Note: the PDK is modified. The flow below ran on ASAP7 with modified .lib files, in which the cells' delays, pin capacitances and power were randomly rescaled. The results are therefore not those of the original ASAP7. The other PDK files (.lef, .gds, wire RC) are unchanged.

<file path="src/rtl/pulse_arbiter.sv">
// pulse_arbiter: round-robin arbiter that shares one timed output pulse
// among NUM_REQ requesters. Each requester queues at most one request
// (a rising edge on its req_in bit); extra edges while queued are flagged
// as sticky overruns. Every pulse lasts PULSE_CYC cycles and is followed by
// GAP_CYC low cycles plus one IDLE cycle before the next grant.
module pulse_arbiter #(
  parameter int CLK_HZ            = 27000000,
  parameter int NUM_REQ           = 4,
  parameter int PULSE_DURATION_MS = 1,
  parameter int GAP_MS            = 1
) (
  input  logic                       clk,
  input  logic                       rst,
  input  logic [NUM_REQ-1:0]         req_in,
  output logic                       pulse_out,
  output logic [$clog2(NUM_REQ)-1:0] pulse_id,
  output logic                       busy,
  output logic [NUM_REQ-1:0]         pending,
  output logic [NUM_REQ-1:0]         overrun
);

  localparam int              IDW       = $clog2(NUM_REQ);
  localparam logic [31:0]     PULSE_CYC = 32'(PULSE_DURATION_MS * (CLK_HZ / 1000));
  localparam logic [31:0]     GAP_CYC   = 32'(GAP_MS * (CLK_HZ / 1000));
  localparam logic [IDW:0]    NUM_REQ_W = (IDW + 1)'(NUM_REQ);
  localparam logic [IDW-1:0]  LAST_RST  = IDW'(NUM_REQ - 1);

  localparam logic [1:0] S_IDLE  = 2'd0;
  localparam logic [1:0] S_PULSE = 2'd1;
  localparam logic [1:0] S_GAP   = 2'd2;

  logic [1:0]         state_q, state_d;
  logic [31:0]        cnt_q, cnt_d;
  logic               pulse_q, pulse_d;
  logic               busy_q, busy_d;
  logic [IDW-1:0]     id_q, id_d;
  logic [IDW-1:0]     last_q, last_d;
  logic [NUM_REQ-1:0] req_q;
  logic [NUM_REQ-1:0] pending_q, pending_d;
  logic [NUM_REQ-1:0] overrun_q, overrun_d;

  logic [NUM_REQ-1:0] edge_s;
  logic [NUM_REQ-1:0] grant_vec_s;
  logic               grant_found_s;
  logic               grant_s;
  logic [IDW-1:0]     grant_idx_s;
  logic [IDW:0]       scan_sum_s;

  // Rising edge of each request level against last cycle's sample.
  assign edge_s  = req_in & ~req_q;
  assign grant_s = (state_q == S_IDLE) && grant_found_s;

  // Round-robin scan: first pending index upward from last_grant+1, wrapping.
  always_comb begin
    grant_found_s = 1'b0;
    grant_idx_s   = '0;
    scan_sum_s    = '0;
    for (int k = 1; k <= NUM_REQ; k++) begin
      scan_sum_s = {1'b0, last_q} + (IDW + 1)'(k);
      if (scan_sum_s >= NUM_REQ_W) begin
        scan_sum_s = scan_sum_s - NUM_REQ_W;
      end else begin
        scan_sum_s = scan_sum_s;
      end
      if (!grant_found_s && pending_q[scan_sum_s[IDW-1:0]]) begin
        grant_found_s = 1'b1;
        grant_idx_s   = scan_sum_s[IDW-1:0];
      end else begin
        grant_found_s = grant_found_s;
      end
    end
  end

  // One-hot of the requester being granted this cycle (empty when no grant).
  always_comb begin
    grant_vec_s = '0;
    if (grant_s) begin
      grant_vec_s[grant_idx_s] = 1'b1;
    end else begin
      grant_vec_s = '0;
    end
  end

  // Request queue: an edge always leaves the bit set; a second edge on a
  // still-queued, non-granted bit is recorded as a sticky overrun.
  always_comb begin
    pending_d = (pending_q & ~grant_vec_s) | edge_s;
    overrun_d = overrun_q | (edge_s & pending_q & ~grant_vec_s);
  end

  // Pulse sequencer: IDLE -> PULSE (PULSE_CYC cycles) -> GAP (GAP_CYC cycles).
  always_comb begin
    state_d = state_q;
    cnt_d   = cnt_q;
    pulse_d = pulse_q;
    id_d    = id_q;
    last_d  = last_q;
    case (state_q)
      S_IDLE: begin
        if (grant_s) begin
          id_d    = grant_idx_s;
          last_d  = grant_idx_s;
          pulse_d = 1'b1;
          cnt_d   = 32'd0;
          state_d = S_PULSE;
        end else begin
          pulse_d = 1'b0;
          cnt_d   = 32'd0;
        end
      end
      S_PULSE: begin
        if (cnt_q >= PULSE_CYC - 32'd1) begin
          pulse_d = 1'b0;
          cnt_d   = 32'd0;
          if (GAP_CYC == 32'd0) begin
            state_d = S_IDLE;
          end else begin
            state_d = S_GAP;
          end
        end else begin
          cnt_d = cnt_q + 32'd1;
        end
      end
      S_GAP: begin
        if (cnt_q >= GAP_CYC - 32'd1) begin
          cnt_d   = 32'd0;
          state_d = S_IDLE;
        end else begin
          cnt_d = cnt_q + 32'd1;
        end
      end
      default: begin
        state_d = S_IDLE;
        cnt_d   = 32'd0;
        pulse_d = 1'b0;
      end
    endcase
    busy_d = (state_d != S_IDLE);
  end

  // State registers; reset drops the pulse immediately with no gap.
  always_ff @(posedge clk or posedge rst) begin
    if (rst) begin
      state_q   <= S_IDLE;
      cnt_q     <= 32'd0;
      pulse_q   <= 1'b0;
      busy_q    <= 1'b0;
      id_q      <= '0;
      last_q    <= LAST_RST;
      req_q     <= '0;
      pending_q <= '0;
      overrun_q <= '0;
    end else begin
      state_q   <= state_d;
      cnt_q     <= cnt_d;
      pulse_q   <= pulse_d;
      busy_q    <= busy_d;
      id_q      <= id_d;
      last_q    <= last_d;
      req_q     <= req_in;
      pending_q <= pending_d;
      overrun_q <= overrun_d;
    end
  end

  assign pulse_out = pulse_q;
  assign pulse_id  = id_q;
  assign busy      = busy_q;
  assign pending   = pending_q;
  assign overrun   = overrun_q;

endmodule

</file>
<file path="config.mk">
export PLATFORM = asap7
export DESIGN_NAME = pulse_arbiter
export DESIGN_NICKNAME = d
export VERILOG_FILES = /design/src/rtl/pulse_arbiter.sv
export SDC_FILE = /design/constraint.sdc
export NUM_CORES = 1
export LEC_CHECK = 0
export BUFFER_PORTS_ARGS = -buffer_cell BUFx2_ASAP7_75t_R
export CAP_MARGIN = 5
export CELL_PAD_IN_SITES_DETAIL_PLACEMENT = 1
export CELL_PAD_IN_SITES_GLOBAL_PLACEMENT = 1
export CORE_ASPECT_RATIO = 0.9
export CORE_MARGIN = 3
export CORE_UTILIZATION = 42
export CORNER = TC
export DETAILED_ROUTE_END_ITERATION = 16
export GPL_TIMING_DRIVEN = 0
export HOLD_SLACK_MARGIN = 3.0
export PLACE_DENSITY_LB_ADDON = 0.1
export RECOVER_POWER = 100
export SETUP_SLACK_MARGIN = 50.0
export SLEW_MARGIN = 20
export SYNTH_ARGS = -nofsm -noshare
export SYNTH_HDL_FRONTEND = slang
export SYNTH_SLANG_ARGS = --single-unit
export TC_NLDM_LIB_FILES = /design/modified/asap7sc7p5t_AO_RVT_TT_nldm_211120.lib /design/modified/asap7sc7p5t_INVBUF_RVT_TT_nldm_220122.lib /design/modified/asap7sc7p5t_OA_RVT_TT_nldm_211120.lib /design/modified/asap7sc7p5t_SIMPLE_RVT_TT_nldm_211120.lib /design/modified/asap7sc7p5t_SEQ_RVT_TT_nldm_220123.lib
</file>
<file path="constraint.sdc">
# times in ps, capacitances in fF
create_clock -name clk -period 1122 [get_ports clk]
set_input_delay 168.3 -clock clk [delete_from_list [all_inputs] [get_ports clk]]
set_output_delay 168.3 -clock clk [all_outputs]
set_load 10 [all_outputs]
</file>
<file path="asap7_excerpts/config.mk">
# Excerpt of asap7/config.mk
# A value set with ?= is a default, which the design's own settings replace.
export DONT_USE_CELLS          = *x1p*_ASAP7* *xp*_ASAP7*
export DONT_USE_CELLS          += SDF* ICG*
export MIN_ROUTING_LAYER       ?= M2
export MIN_CLK_ROUTING_LAYER   ?= M4
export MAX_ROUTING_LAYER       ?= M7
</file>
<file path="asap7_excerpts/tech.lef">
# Excerpt of asap7/lef/asap7_tech_1x_201209.lef
LAYER M1
  TYPE ROUTING ;
  DIRECTION VERTICAL ;
  PITCH 0.036 ;
  WIDTH 0.018 ;
END M1
LAYER M2
  TYPE ROUTING ;
  DIRECTION HORIZONTAL ;
  WIDTH 0.018 ;
  PITCH 0.045 0.036 ;
END M2
LAYER M3
  TYPE ROUTING ;
  DIRECTION VERTICAL ;
  PITCH 0.036 ;
  WIDTH 0.018 ;
END M3
LAYER M4
  TYPE ROUTING ;
  DIRECTION HORIZONTAL ;
  PITCH 0.048 ;
  WIDTH 0.024 ;
END M4
LAYER M5
  TYPE ROUTING ;
  DIRECTION VERTICAL ;
  PITCH 0.048 ;
  WIDTH 0.024 ;
END M5
LAYER M6
  TYPE ROUTING ;
  DIRECTION HORIZONTAL ;
  PITCH 0.064 ;
  WIDTH 0.032 ;
END M6
LAYER M7
  TYPE ROUTING ;
  DIRECTION VERTICAL ;
  PITCH 0.064 ;
  WIDTH 0.032 ;
  TYPE ROUTING ;
  DIRECTION VERTICAL ;
END M7
# Excerpt of asap7/lef/asap7sc7p5t_28_R_1x_220121a.lef
SITE asap7sc7p5t
  CLASS CORE ;
  SIZE 0.054 BY 0.270 ;
END asap7sc7p5t
</file>
<file path="asap7_excerpts/setRC.tcl">
# Excerpt of asap7/setRC.tcl
# Resistance in kohm and capacitance in fF, per um of wire. Final timing uses extracted values instead.
set_layer_rc -layer M2 -resistance 4.62311E-02 -capacitance 1.84542E-01
set_layer_rc -layer M3 -resistance 3.63251E-02 -capacitance 1.53955E-01
set_layer_rc -layer M4 -resistance 2.03083E-02 -capacitance 1.89434E-01
set_layer_rc -layer M5 -resistance 1.93005E-02 -capacitance 1.71593E-01
set_layer_rc -layer M6 -resistance 1.18619E-02 -capacitance 1.76146E-01
set_layer_rc -layer M7 -resistance 1.25311E-02 -capacitance 1.47030E-01
set_wire_rc -signal -resistance 3.23151E-02 -capacitance 1.73323E-01
set_wire_rc -clock -resistance 5.13971E-02 -capacitance 1.44549E-01
</file>
<file path="asap7_excerpts/modified/cells.lib">
/* modified .lib: these are not the original PDK's values */
/* Excerpt of the modified library that the flow read. Cells: for some kinds of gate, the type with
   the most total area after synthesis. It also covers part of the worst setup path after layout.
   Some of that path's arcs have their delay table, with only the index points near the path's slews
   and loads. Where several tables fit an arc's edges, the slowest sets its delay; tables that set
   no delay on this path are left out. The other tables are samples, cut to their first index
   points. All files have the units and conditions of the first. Other cells, attributes and tables
   are omitted. */
/* /design/modified/asap7sc7p5t_AO_RVT_TT_nldm_211120.lib (modified) */
library (asap7sc7p5t_AO_RVT_TT_nldm_211120) {
  delay_model : table_lookup;
  capacitive_load_unit (1,ff);
  leakage_power_unit : "1pW";
  time_unit : "1ps";
  voltage_unit : "1V";
  input_threshold_pct_fall : 50;
  input_threshold_pct_rise : 50;
  nom_voltage : 0.7;
  output_threshold_pct_fall : 50;
  output_threshold_pct_rise : 50;
  slew_lower_threshold_pct_fall : 10;
  slew_lower_threshold_pct_rise : 10;
  slew_upper_threshold_pct_fall : 90;
  slew_upper_threshold_pct_rise : 90;
  lu_table_template (delay_template_7x7_x1) {
    variable_1 : input_net_transition;
    variable_2 : total_output_net_capacitance;
  }
  power_lut_template (power_template_7x7_x1) {
    variable_1 : input_transition_time;
    variable_2 : total_output_net_capacitance;
  }
  cell (AO21x1_ASAP7_75t_R) {
    area : 0.08748;
    leakage_power () {
      value : 67.9465;
    }
    pin (Y) {
      direction : output;
      function : "(A1 * A2) + (B)";
      timing () {
        related_pin : "A1";
        timing_sense : positive_unate;
        timing_type : combinational;
        cell_rise (delay_template_7x7_x1) {
          index_1 ("5, 10");
          index_2 ("0.72, 1.44");
          values ( \
            "20.5308, 24.5604", \
            "21.895, 25.9227" \
          );
        }
      }
      internal_power () {
        related_pin : "B";
        when : "(!A1 * !A2)";
        rise_power (power_template_7x7_x1) {
          index_1 ("5, 10, 20");
          index_2 ("0.72, 1.44, 2.88");
          values ( \
            "0.155651, 0.161894, 0.167005", \
            "0.149244, 0.155135, 0.160434", \
            "0.142967, 0.147932, 0.154619" \
          );
        }
      }
    }
    pin (A1) {
      direction : input;
      capacitance : 0.544905;
      rise_capacitance : 0.544905;
      fall_capacitance : 0.536529;
    }
    pin (A2) {
      direction : input;
      capacitance : 0.55862;
      rise_capacitance : 0.55862;
      fall_capacitance : 0.558218;
    }
    pin (B) {
      direction : input;
      capacitance : 0.559322;
      rise_capacitance : 0.55322;
      fall_capacitance : 0.559322;
    }
  }
}
/* /design/modified/asap7sc7p5t_INVBUF_RVT_TT_nldm_220122.lib (modified) */
library (asap7sc7p5t_INVBUF_RVT_TT_nldm_211120) {
  lu_table_template (delay_template_7x7_x1) {
    variable_1 : input_net_transition;
    variable_2 : total_output_net_capacitance;
  }
  cell (BUFx2_ASAP7_75t_R) {
    area : 0.0729;
    leakage_power () {
      value : 76.3986;
    }
    pin (Y) {
      direction : output;
      function : "A";
      timing () {
        related_pin : "A";
        timing_sense : positive_unate;
        timing_type : combinational;
        cell_rise (delay_template_7x7_x1) {
          index_1 ("5, 10, 20");
          index_2 ("1.44, 2.88, 5.76");
          values ( \
            "17.6533, 21.1095, 27.3377", \
            "19.5063, 22.89, 29.2323", \
            "22.8739, 26.2805, 32.4812" \
          );
        }
      }
    }
    pin (A) {
      direction : input;
      capacitance : 0.603735;
      rise_capacitance : 0.603735;
      fall_capacitance : 0.60368;
    }
  }
  cell (INVx1_ASAP7_75t_R) {
    area : 0.04374;
    leakage_power () {
      value : 35.8112;
    }
    pin (Y) {
      direction : output;
      function : "!A";
      timing () {
        related_pin : "A";
        timing_sense : negative_unate;
        timing_type : combinational;
        cell_rise (delay_template_7x7_x1) {
          index_1 ("5, 10");
          index_2 ("0.72, 1.44, 2.88");
          values ( \
            "6.07829, 8.6603, 13.7064", \
            "7.65544, 10.222, 15.2354" \
          );
        }
      }
    }
    pin (A) {
      direction : input;
      capacitance : 0.526939;
      rise_capacitance : 0.526939;
      fall_capacitance : 0.5267;
    }
  }
}
/* /design/modified/asap7sc7p5t_OA_RVT_TT_nldm_211120.lib (modified) */
library (asap7sc7p5t_OA_RVT_TT_nldm_211120) {
  lu_table_template (delay_template_7x7_x1) {
    variable_1 : input_net_transition;
    variable_2 : total_output_net_capacitance;
  }
  cell (OAI21x1_ASAP7_75t_R) {
    area : 0.11664;
    leakage_power () {
      value : 113.469;
    }
    pin (Y) {
      direction : output;
      function : "(!A1 * !A2) + (!B)";
      timing () {
        related_pin : "A1";
        timing_sense : negative_unate;
        timing_type : combinational;
        cell_rise (delay_template_7x7_x1) {
          index_1 ("5, 10");
          index_2 ("0.72, 1.44, 2.88");
          values ( \
            "9.91834, 12.6541, 18.0837", \
            "11.3747, 14.1379, 19.6018" \
          );
        }
      }
    }
    pin (A1) {
      direction : input;
      capacitance : 0.978912;
      rise_capacitance : 0.978912;
      fall_capacitance : 0.965404;
    }
    pin (A2) {
      direction : input;
      capacitance : 0.838197;
      rise_capacitance : 0.838197;
      fall_capacitance : 0.838131;
    }
    pin (B) {
      direction : input;
      capacitance : 1.10061;
      rise_capacitance : 1.09872;
      fall_capacitance : 1.10061;
    }
  }
}
/* /design/modified/asap7sc7p5t_SIMPLE_RVT_TT_nldm_211120.lib (modified) */
library (asap7sc7p5t_SIMPLE_RVT_TT_nldm_211120) {
  lu_table_template (delay_template_7x7_x1) {
    variable_1 : input_net_transition;
    variable_2 : total_output_net_capacitance;
  }
  power_lut_template (power_template_7x7_x1) {
    variable_1 : input_transition_time;
    variable_2 : total_output_net_capacitance;
  }
  cell (AND2x2_ASAP7_75t_R) {
    area : 0.08748;
    leakage_power () {
      value : 89.8716;
    }
    pin (Y) {
      direction : output;
      function : "(A * B)";
      timing () {
        related_pin : "B";
        timing_sense : positive_unate;
        timing_type : combinational;
        cell_rise (delay_template_7x7_x1) {
          index_1 ("10, 20");
          index_2 ("1.44, 2.88");
          values ( \
            "19.5691, 22.9221", \
            "22.4038, 25.7321" \
          );
        }
      }
      internal_power () {
        related_pin : "B";
        rise_power (power_template_7x7_x1) {
          index_1 ("5, 10, 20");
          index_2 ("1.44, 2.88");
          values ( \
            "0.334435, 0.349576", \
            "0.327976, 0.34295", \
            "0.31634, 0.32503" \
          );
        }
      }
    }
    pin (A) {
      direction : input;
      capacitance : 0.434993;
      rise_capacitance : 0.434993;
      fall_capacitance : 0.423093;
    }
    pin (B) {
      direction : input;
      capacitance : 0.47369;
      rise_capacitance : 0.473422;
      fall_capacitance : 0.47369;
    }
  }
  cell (NAND2x1_ASAP7_75t_R) {
    area : 0.08748;
    leakage_power () {
      value : 54.7413;
    }
    pin (Y) {
      direction : output;
      function : "(!A) + (!B)";
      timing () {
        related_pin : "A";
        timing_sense : negative_unate;
        timing_type : combinational;
        cell_rise (delay_template_7x7_x1) {
          index_1 ("5, 10");
          index_2 ("0.72, 1.44");
          values ( \
            "9.02808, 11.6069", \
            "10.5205, 13.184" \
          );
        }
      }
    }
    pin (A) {
      direction : input;
      capacitance : 0.782245;
      rise_capacitance : 0.782245;
      fall_capacitance : 0.753637;
    }
    pin (B) {
      direction : input;
      capacitance : 0.782361;
      rise_capacitance : 0.781186;
      fall_capacitance : 0.782361;
    }
  }
  cell (NOR2x1_ASAP7_75t_R) {
    area : 0.08748;
    leakage_power () {
      value : 58.2646;
    }
    pin (Y) {
      direction : output;
      function : "(!A * !B)";
      timing () {
        related_pin : "A";
        timing_sense : negative_unate;
        timing_type : combinational;
        cell_rise (delay_template_7x7_x1) {
          index_1 ("5, 10, 20");
          index_2 ("0.72, 1.44");
          values ( \
            "8.9263, 11.6247", \
            "10.3724, 13.0921", \
            "12.6685, 15.6948" \
          );
        }
      }
    }
    pin (A) {
      direction : input;
      capacitance : 1.09148;
      rise_capacitance : 1.05048;
      fall_capacitance : 1.09148;
    }
    pin (B) {
      direction : input;
      capacitance : 1.10873;
      rise_capacitance : 1.10873;
      fall_capacitance : 1.10603;
    }
  }
  cell (OR2x4_ASAP7_75t_R) {
    area : 0.11664;
    pin (Y) {
      direction : output;
      function : "(A) + (B)";
      timing () {
        related_pin : "B";
        timing_sense : positive_unate;
        timing_type : combinational;
        cell_fall (delay_template_7x7_x1) {
          index_1 ("40, 80, 160");
          index_2 ("2.88, 5.76");
          values ( \
            "68.0793, 74.3819", \
            "85.6988, 92.227", \
            "110.069, 117.066" \
          );
        }
      }
    }
    pin (A) {
      direction : input;
      capacitance : 0.389175;
      rise_capacitance : 0.379774;
      fall_capacitance : 0.389175;
    }
    pin (B) {
      direction : input;
      capacitance : 0.400364;
      rise_capacitance : 0.400364;
      fall_capacitance : 0.400197;
    }
  }
  cell (OR3x1_ASAP7_75t_R) {
    area : 0.08748;
    leakage_power () {
      value : 70.1384;
    }
    pin (Y) {
      direction : output;
      function : "(A) + (B) + (C)";
    }
    pin (A) {
      direction : input;
      capacitance : 0.455462;
      rise_capacitance : 0.455462;
      fall_capacitance : 0.453847;
    }
    pin (B) {
      direction : input;
      capacitance : 0.425858;
      rise_capacitance : 0.417142;
      fall_capacitance : 0.425858;
    }
    pin (C) {
      direction : input;
      capacitance : 0.426078;
      rise_capacitance : 0.416549;
      fall_capacitance : 0.426078;
    }
  }
  cell (OR4x1_ASAP7_75t_R) {
    area : 0.10206;
    pin (Y) {
      direction : output;
      function : "(A) + (B) + (C) + (D)";
      timing () {
        related_pin : "A";
        timing_sense : positive_unate;
        timing_type : combinational;
        cell_fall (delay_template_7x7_x1) {
          index_1 ("20, 40, 80, 160");
          index_2 ("2.88, 5.76");
          values ( \
            "71.4942, 88.8364", \
            "80.3681, 97.724", \
            "94.9484, 112.821", \
            "115.591, 133.409" \
          );
        }
      }
    }
    pin (A) {
      direction : input;
      capacitance : 0.459055;
      rise_capacitance : 0.459055;
      fall_capacitance : 0.456223;
    }
    pin (B) {
      direction : input;
      capacitance : 0.424928;
      rise_capacitance : 0.416627;
      fall_capacitance : 0.424928;
    }
    pin (C) {
      direction : input;
      capacitance : 0.421788;
      rise_capacitance : 0.413512;
      fall_capacitance : 0.421788;
    }
    pin (D) {
      direction : input;
      capacitance : 0.436769;
      rise_capacitance : 0.42719;
      fall_capacitance : 0.436769;
    }
  }
  cell (TIEHIx1_ASAP7_75t_R) {
    area : 0.04374;
    leakage_power () {
      value : 0.482258;
    }
    pin (H) {
      direction : output;
      function : "1";
    }
  }
  cell (XOR2x2_ASAP7_75t_R) {
    area : 0.16038;
    leakage_power () {
      value : 126.826;
    }
    pin (Y) {
      direction : output;
      function : "(A * !B) + (!A * B)";
      timing () {
        related_pin : "B";
        timing_sense : negative_unate;
        timing_type : combinational;
        when : "A";
        cell_rise (delay_template_7x7_x1) {
          index_1 ("20, 40, 80");
          index_2 ("1.44, 2.88");
          values ( \
            "58.1187, 63.9554", \
            "67.1682, 73.1063", \
            "80.0825, 85.916" \
          );
        }
      }
    }
    pin (A) {
      direction : input;
      capacitance : 0.856378;
      rise_capacitance : 0.780407;
      fall_capacitance : 0.856378;
    }
    pin (B) {
      direction : input;
      capacitance : 0.903989;
      rise_capacitance : 0.903989;
      fall_capacitance : 0.896833;
    }
  }
}
/* /design/modified/asap7sc7p5t_SEQ_RVT_TT_nldm_220123.lib (modified) */
library (asap7sc7p5t_SEQ_RVT_TT_nldm_220123) {
  lu_table_template (delay_template_7x7) {
    variable_1 : input_net_transition;
    variable_2 : total_output_net_capacitance;
  }
  power_lut_template (passive_power_template_7x1) {
    variable_1 : input_transition_time;
  }
  cell (DFFASRHQNx1_ASAP7_75t_R) {
    area : 0.37908;
    leakage_power () {
      value : 158.705;
    }
    pin (QN) {
      direction : output;
      function : "IQN";
      timing () {
        related_pin : "CLK";
        timing_sense : non_unate;
        timing_type : rising_edge;
        cell_fall (delay_template_7x7) {
          index_1 ("10, 20, 40");
          index_2 ("2.88, 5.76, 11.52");
          values ( \
            "75.1505, 89.7882, 113.353", \
            "78.8138, 93.4541, 117.021", \
            "84.9916, 99.6362, 123.22" \
          );
        }
      }
    }
    pin (CLK) {
      direction : input;
      capacitance : 0.435125;
      rise_capacitance : 0.435125;
      fall_capacitance : 0.43343;
      internal_power () {
        when : "(!D * !RESETN * !SETN * !QN)";
        rise_power (passive_power_template_7x1) {
          index_1 ("5, 10");
          values ( \
            "0.464604, 0.459548" \
          );
        }
      }
    }
    pin (D) {
      direction : input;
      capacitance : 0.527978;
      rise_capacitance : 0.527978;
      fall_capacitance : 0.52523;
    }
    pin (RESETN) {
      direction : input;
      capacitance : 0.695403;
      rise_capacitance : 0.695403;
      fall_capacitance : 0.693085;
    }
    pin (SETN) {
      direction : input;
      capacitance : 1.01468;
      rise_capacitance : 1.01261;
      fall_capacitance : 1.01468;
    }
    ff (IQN,IQNN) {
      clear : "!SETN";
      clocked_on : "CLK";
      next_state : "!D";
      preset : "!RESETN";
    }
  }
}
</file>
(results with the modified .lib)
==> The excerpt's cells in the synthesized netlist <==
{ "synth_cells_by_type": {"columns": ["cell_type", "count", "total_area_um2"], "rows": [
  ["DFFASRHQNx1", 35, 13.268],
  ["AND2x2", 14, 1.225],
  ["AO21x1", 11, 0.962],
  ["OAI21x1", 8, 0.933],
  ["INVx1", 20, 0.875],
  ["XOR2x2", 5, 0.802],
  ["NAND2x1", 9, 0.787],
  ["OR3x1", 8, 0.700],
  ["NOR2x1", 3, 0.262],
  ["OR4x1", 2, 0.204],
  ["BUFx2", 1, 0.073],
  ["TIEHIx1", 1, 0.044],
  ["types not in the excerpt (16)", 34, 3.893],
  ["all cells", 151, 24.028]
]} }

==> Worst setup path after layout, arc by arc <==
With extracted wires. A load is pins plus wire; the timer also models wire resistance, so a delay can differ from the table's value at that load.
{ "layout_launch": {"path_kind": "register to register", "launch_clock_arrival_ps": 53.9} }
{ "layout_arcs": {"columns": ["cell_type", "pins", "edge_in_out", "wire_delay_in_ps", "in_slew_ps", "load_cap_fF", "arc_delay_ps"], "rows": [
  ["DFFASRHQNx1", "CLK -> QN", "rise -> fall", 0.0, 31.7, 3.63, 86.1],
  ["OR4x1", "A -> Y", "fall -> fall", 0.2, 48.1, 4.43, 92.4],
  ["OR2x4", "B -> Y", "fall -> fall", 0.5, 64.7, 3.66, 80.6],
  ["OR4x2", "D -> Y", "fall -> fall", 0.4, 28.0, 2.73, 84.6],
  ["XOR2x2", "B -> Y", "fall -> rise", 0.2, 35.4, 0.67, 61.9],
  ["AND2x2", "B -> Y", "rise -> rise", 0.1, 15.2, 0.58, 19.0]
]} }
{ "layout_path_end": {"t_arrival_ps": 479.9, "t_required_ps": 1158.2, "path_slack_ps": 678.2} }

(results with the modified .lib)
==> reports/metrics.cfg <==
[cts]
clock_latency_ps = 54
h-tree-depth = 2
cts_sinks = 35
cts_root_buf = BUFx2
cts_hold_buf = 0
cts_inserted_buffers = 5
cts_resized = 0
cts_setup_buffers = 0
clk_pin_slew_worst_paths_ps = 32
cts_tree = done
cts_max_path_buffers = 2

[critical_path]
critPathLaunchType = flop
path_cells = OR4x1 -> OR2x4 -> OR4x2 -> XOR2x2 -> AND2x2
cp-end-kind = flop
critPathMaxStageDelay_ps = 92
arrival_ps = 480
required_ps = 1158
critPathMaxFanout = 6
crit_slowest_cell = OR4x1
path_class = flop to flop

[floorplanning]
start_util_pct = 44.8
row_count = 25
die_y_um = 13.2
pin_count = 18
die_area_um2 = 184
core-area_um2 = 53.6
die_x_um = 14.0

[detailed_routing]
route.detailed.drc = 0
m4WireLength_um = 41
drt-initial-drc-count = 55
m2_length_um = 178
drtPass1Iterations = 4
drt_wl_total_um = 447
post_drt_wl_per_cell_um = 1.73
viasPerCell = 5.98
wl_m3_um = 216
vias = 1550
antenna_left = 0

[global_routing]
grt_pass1_wl_um = 744
grt_pass1_vias = 1503
gr-usage-all-layers_pct = 3.07
gr-total-overflow = 0
grt_max_degree = 36

[power]
peakVddDrop_v = 0.000494
p_int_mw = 0.0592
p_seq_share_pct = 62.2
p_switching_mw = 0.0135
swShare_pct = 18.5
total_leakage_power_nw = 13.3
pwr-share-clk_pct = 34.5
comb_power_share_pct = 3.3
power_density_nw_per_um2 = 2520

[timing]
slew_viol_final = 0
fmax_ghz = 2.25
skew_ps = 4.74
hold_viol_final = 0
finalCriticalPeriod_ps = 444
setup_tns_ps = 0
tightestPinTransition_ps = 249
relSlewSlack_pct = 22.3
fin_crit_sh_pct = 39.6
setup_viol = 0
grt_setup_unrepaired = false
hold_slack_ps = 59.3

[place]
place_congestion = 0.530
io_buffers = 17
hpwl_um = 346

[cells_and_area]
post-route-util_pct = 53.8
fill_cells = 372
n_antenna_cell = 0
multi_input_comb_area_um2 = 9.70
final_cell_mix = DFFASRHQNx1 (35), TIEHIx1 (35), BUFx2 (23)
syn2layout_area_growth_pct = 20.0
seq_area_um2 = 13.3
layout.nets = 215
drive_gt1_share_pct = 24.9

[flow_run]
maxCapViolations = 0

[min_path]
worstHoldPathType = flop to flop

[synth]
ys_async_sr_fraction_pct = 100
yosysTopAreaCell = DFFASRHQNx1
yosysSeqAreaShare_pct = 55.2
synth_top_area_share_pct = 55.2
syn_inst = 151
synth_ff_type = DFFASRHQNx1
synth_area_leaders = DFFASRHQNx1 (55%), AND2x2 (5.1%), AND3x1 (4.0%), AO21x1 (4.0%), OAI21x1 (3.9%)
syn_area_um2 = 24.0
synth_warnings = 1
yosysUniqueCellTypes = 28
ys_seq_elements = 35
synth.avg_cell_area_um2 = 0.159

[outcome]
outcome = complete, no violations

==> metrics by stage <==
stage / instances / setup slack, ps / power (mW) / cell area [µm²]
5_1_grt: 259 / 669 / 0.0745 / 28.8
4_1_cts: 259 / 700 / 0.0732 / 28.9
3_5_place_dp: 252 / 710 / 0.0492 / 28.2
2_1_floorplan: 185 / 726 / 0.0486 / 25.5
6_report: 259 / 678 / 0.0727 / 28.8
3_3_place_gp: 252 / 714 / 0.0492 / 28.2
==> cell families after synthesis <==
logic type | share of synthesized area [%]
DFF | 55.2
xor gates and xnor gates | 4.00
and+or+nand+nor | 21.4
other | 0.182
buffers and inverters | 3.94
AOI/OAI and AO/OA | 15.3
==> synthesized netlist by cell type (2+ instances only) <==
master / n
AND2x2: 14
AND3x1: 11
AO21x1: 11
AO221x1: 2
AO22x1: 2
AO32x1: 2
AOI21x1: 2
DFFASRHQNx1: 35
INVx1: 20
NAND2x1: 9
NOR2x1: 3
OA21x2: 4
OAI21x1: 8
OR3x1: 8
OR4x1: 2
OR4x2: 2
XOR2x2: 5
==> power groups by stage <==
stage,Sequential [mW],Combinational (mW),Clock (mW)
floorplan,0.0468,0.00174,0
global placement,0.0469,0.00233,0
detailed placement,0.0469,0.00237,0
CTS,0.0453,0.00237,0.0256
global route,0.0452,0.00262,0.0267
finish,0.0453,0.00239,0.0251
==> flip-flops by register name, summed over array words and instances, names as in the netlist <==
name	count
req_q	4
busy	1
cnt_q	15
last_q	2
pulse_out	1
pulse_id	2
state_q	2
overrun	4
pending	4
==> metal layers <==
metal	part of all wire, %	track usage, %	vias up
M1	-	-	592
M2	40	6.64	882
M3	48	5.76	62
M4	9.2	1.83	14
M5	2.5	0.751	0
M6	0	0	0
M7	0	0	-
==> final timing paths <==
kind                              from          end  slack, ps  cells after the start
hold / removal             pulse_id[1]  pulse_id[1]         59                      1
max in group asynchronous          rst    last_q[0]        848                      2
min in group asynchronous          rst     cnt_q[1]        166                      2
setup / recovery              cnt_q[0]    cnt_q[10]        678                      5
hold reg to reg            pulse_id[1]  pulse_id[1]         59                      1
setup reg to reg              cnt_q[0]    cnt_q[10]        678                      5
==> critical path, delay by kind of cell, from the launching register on <==
| kind | cells | cell delay, ps |
|---|---|---|
| and+or+nand+nor | 4 | 277 |
| DFF | 1 | 86 |
| xor gates and xnor gates | 1 | 62 |
==> cell type report <==
class,count,area share (%)
plain buffers,1,0.253
clock buffers,7,2.38
inverters,20,3.03
multi-input cells,94,33.6
flip-flops and latches,35,46.0
well taps,50,5.06
tie cells,35,5.31
repair buffers,17,4.30
No activity file was read; power rests on OpenSTA's default activity.
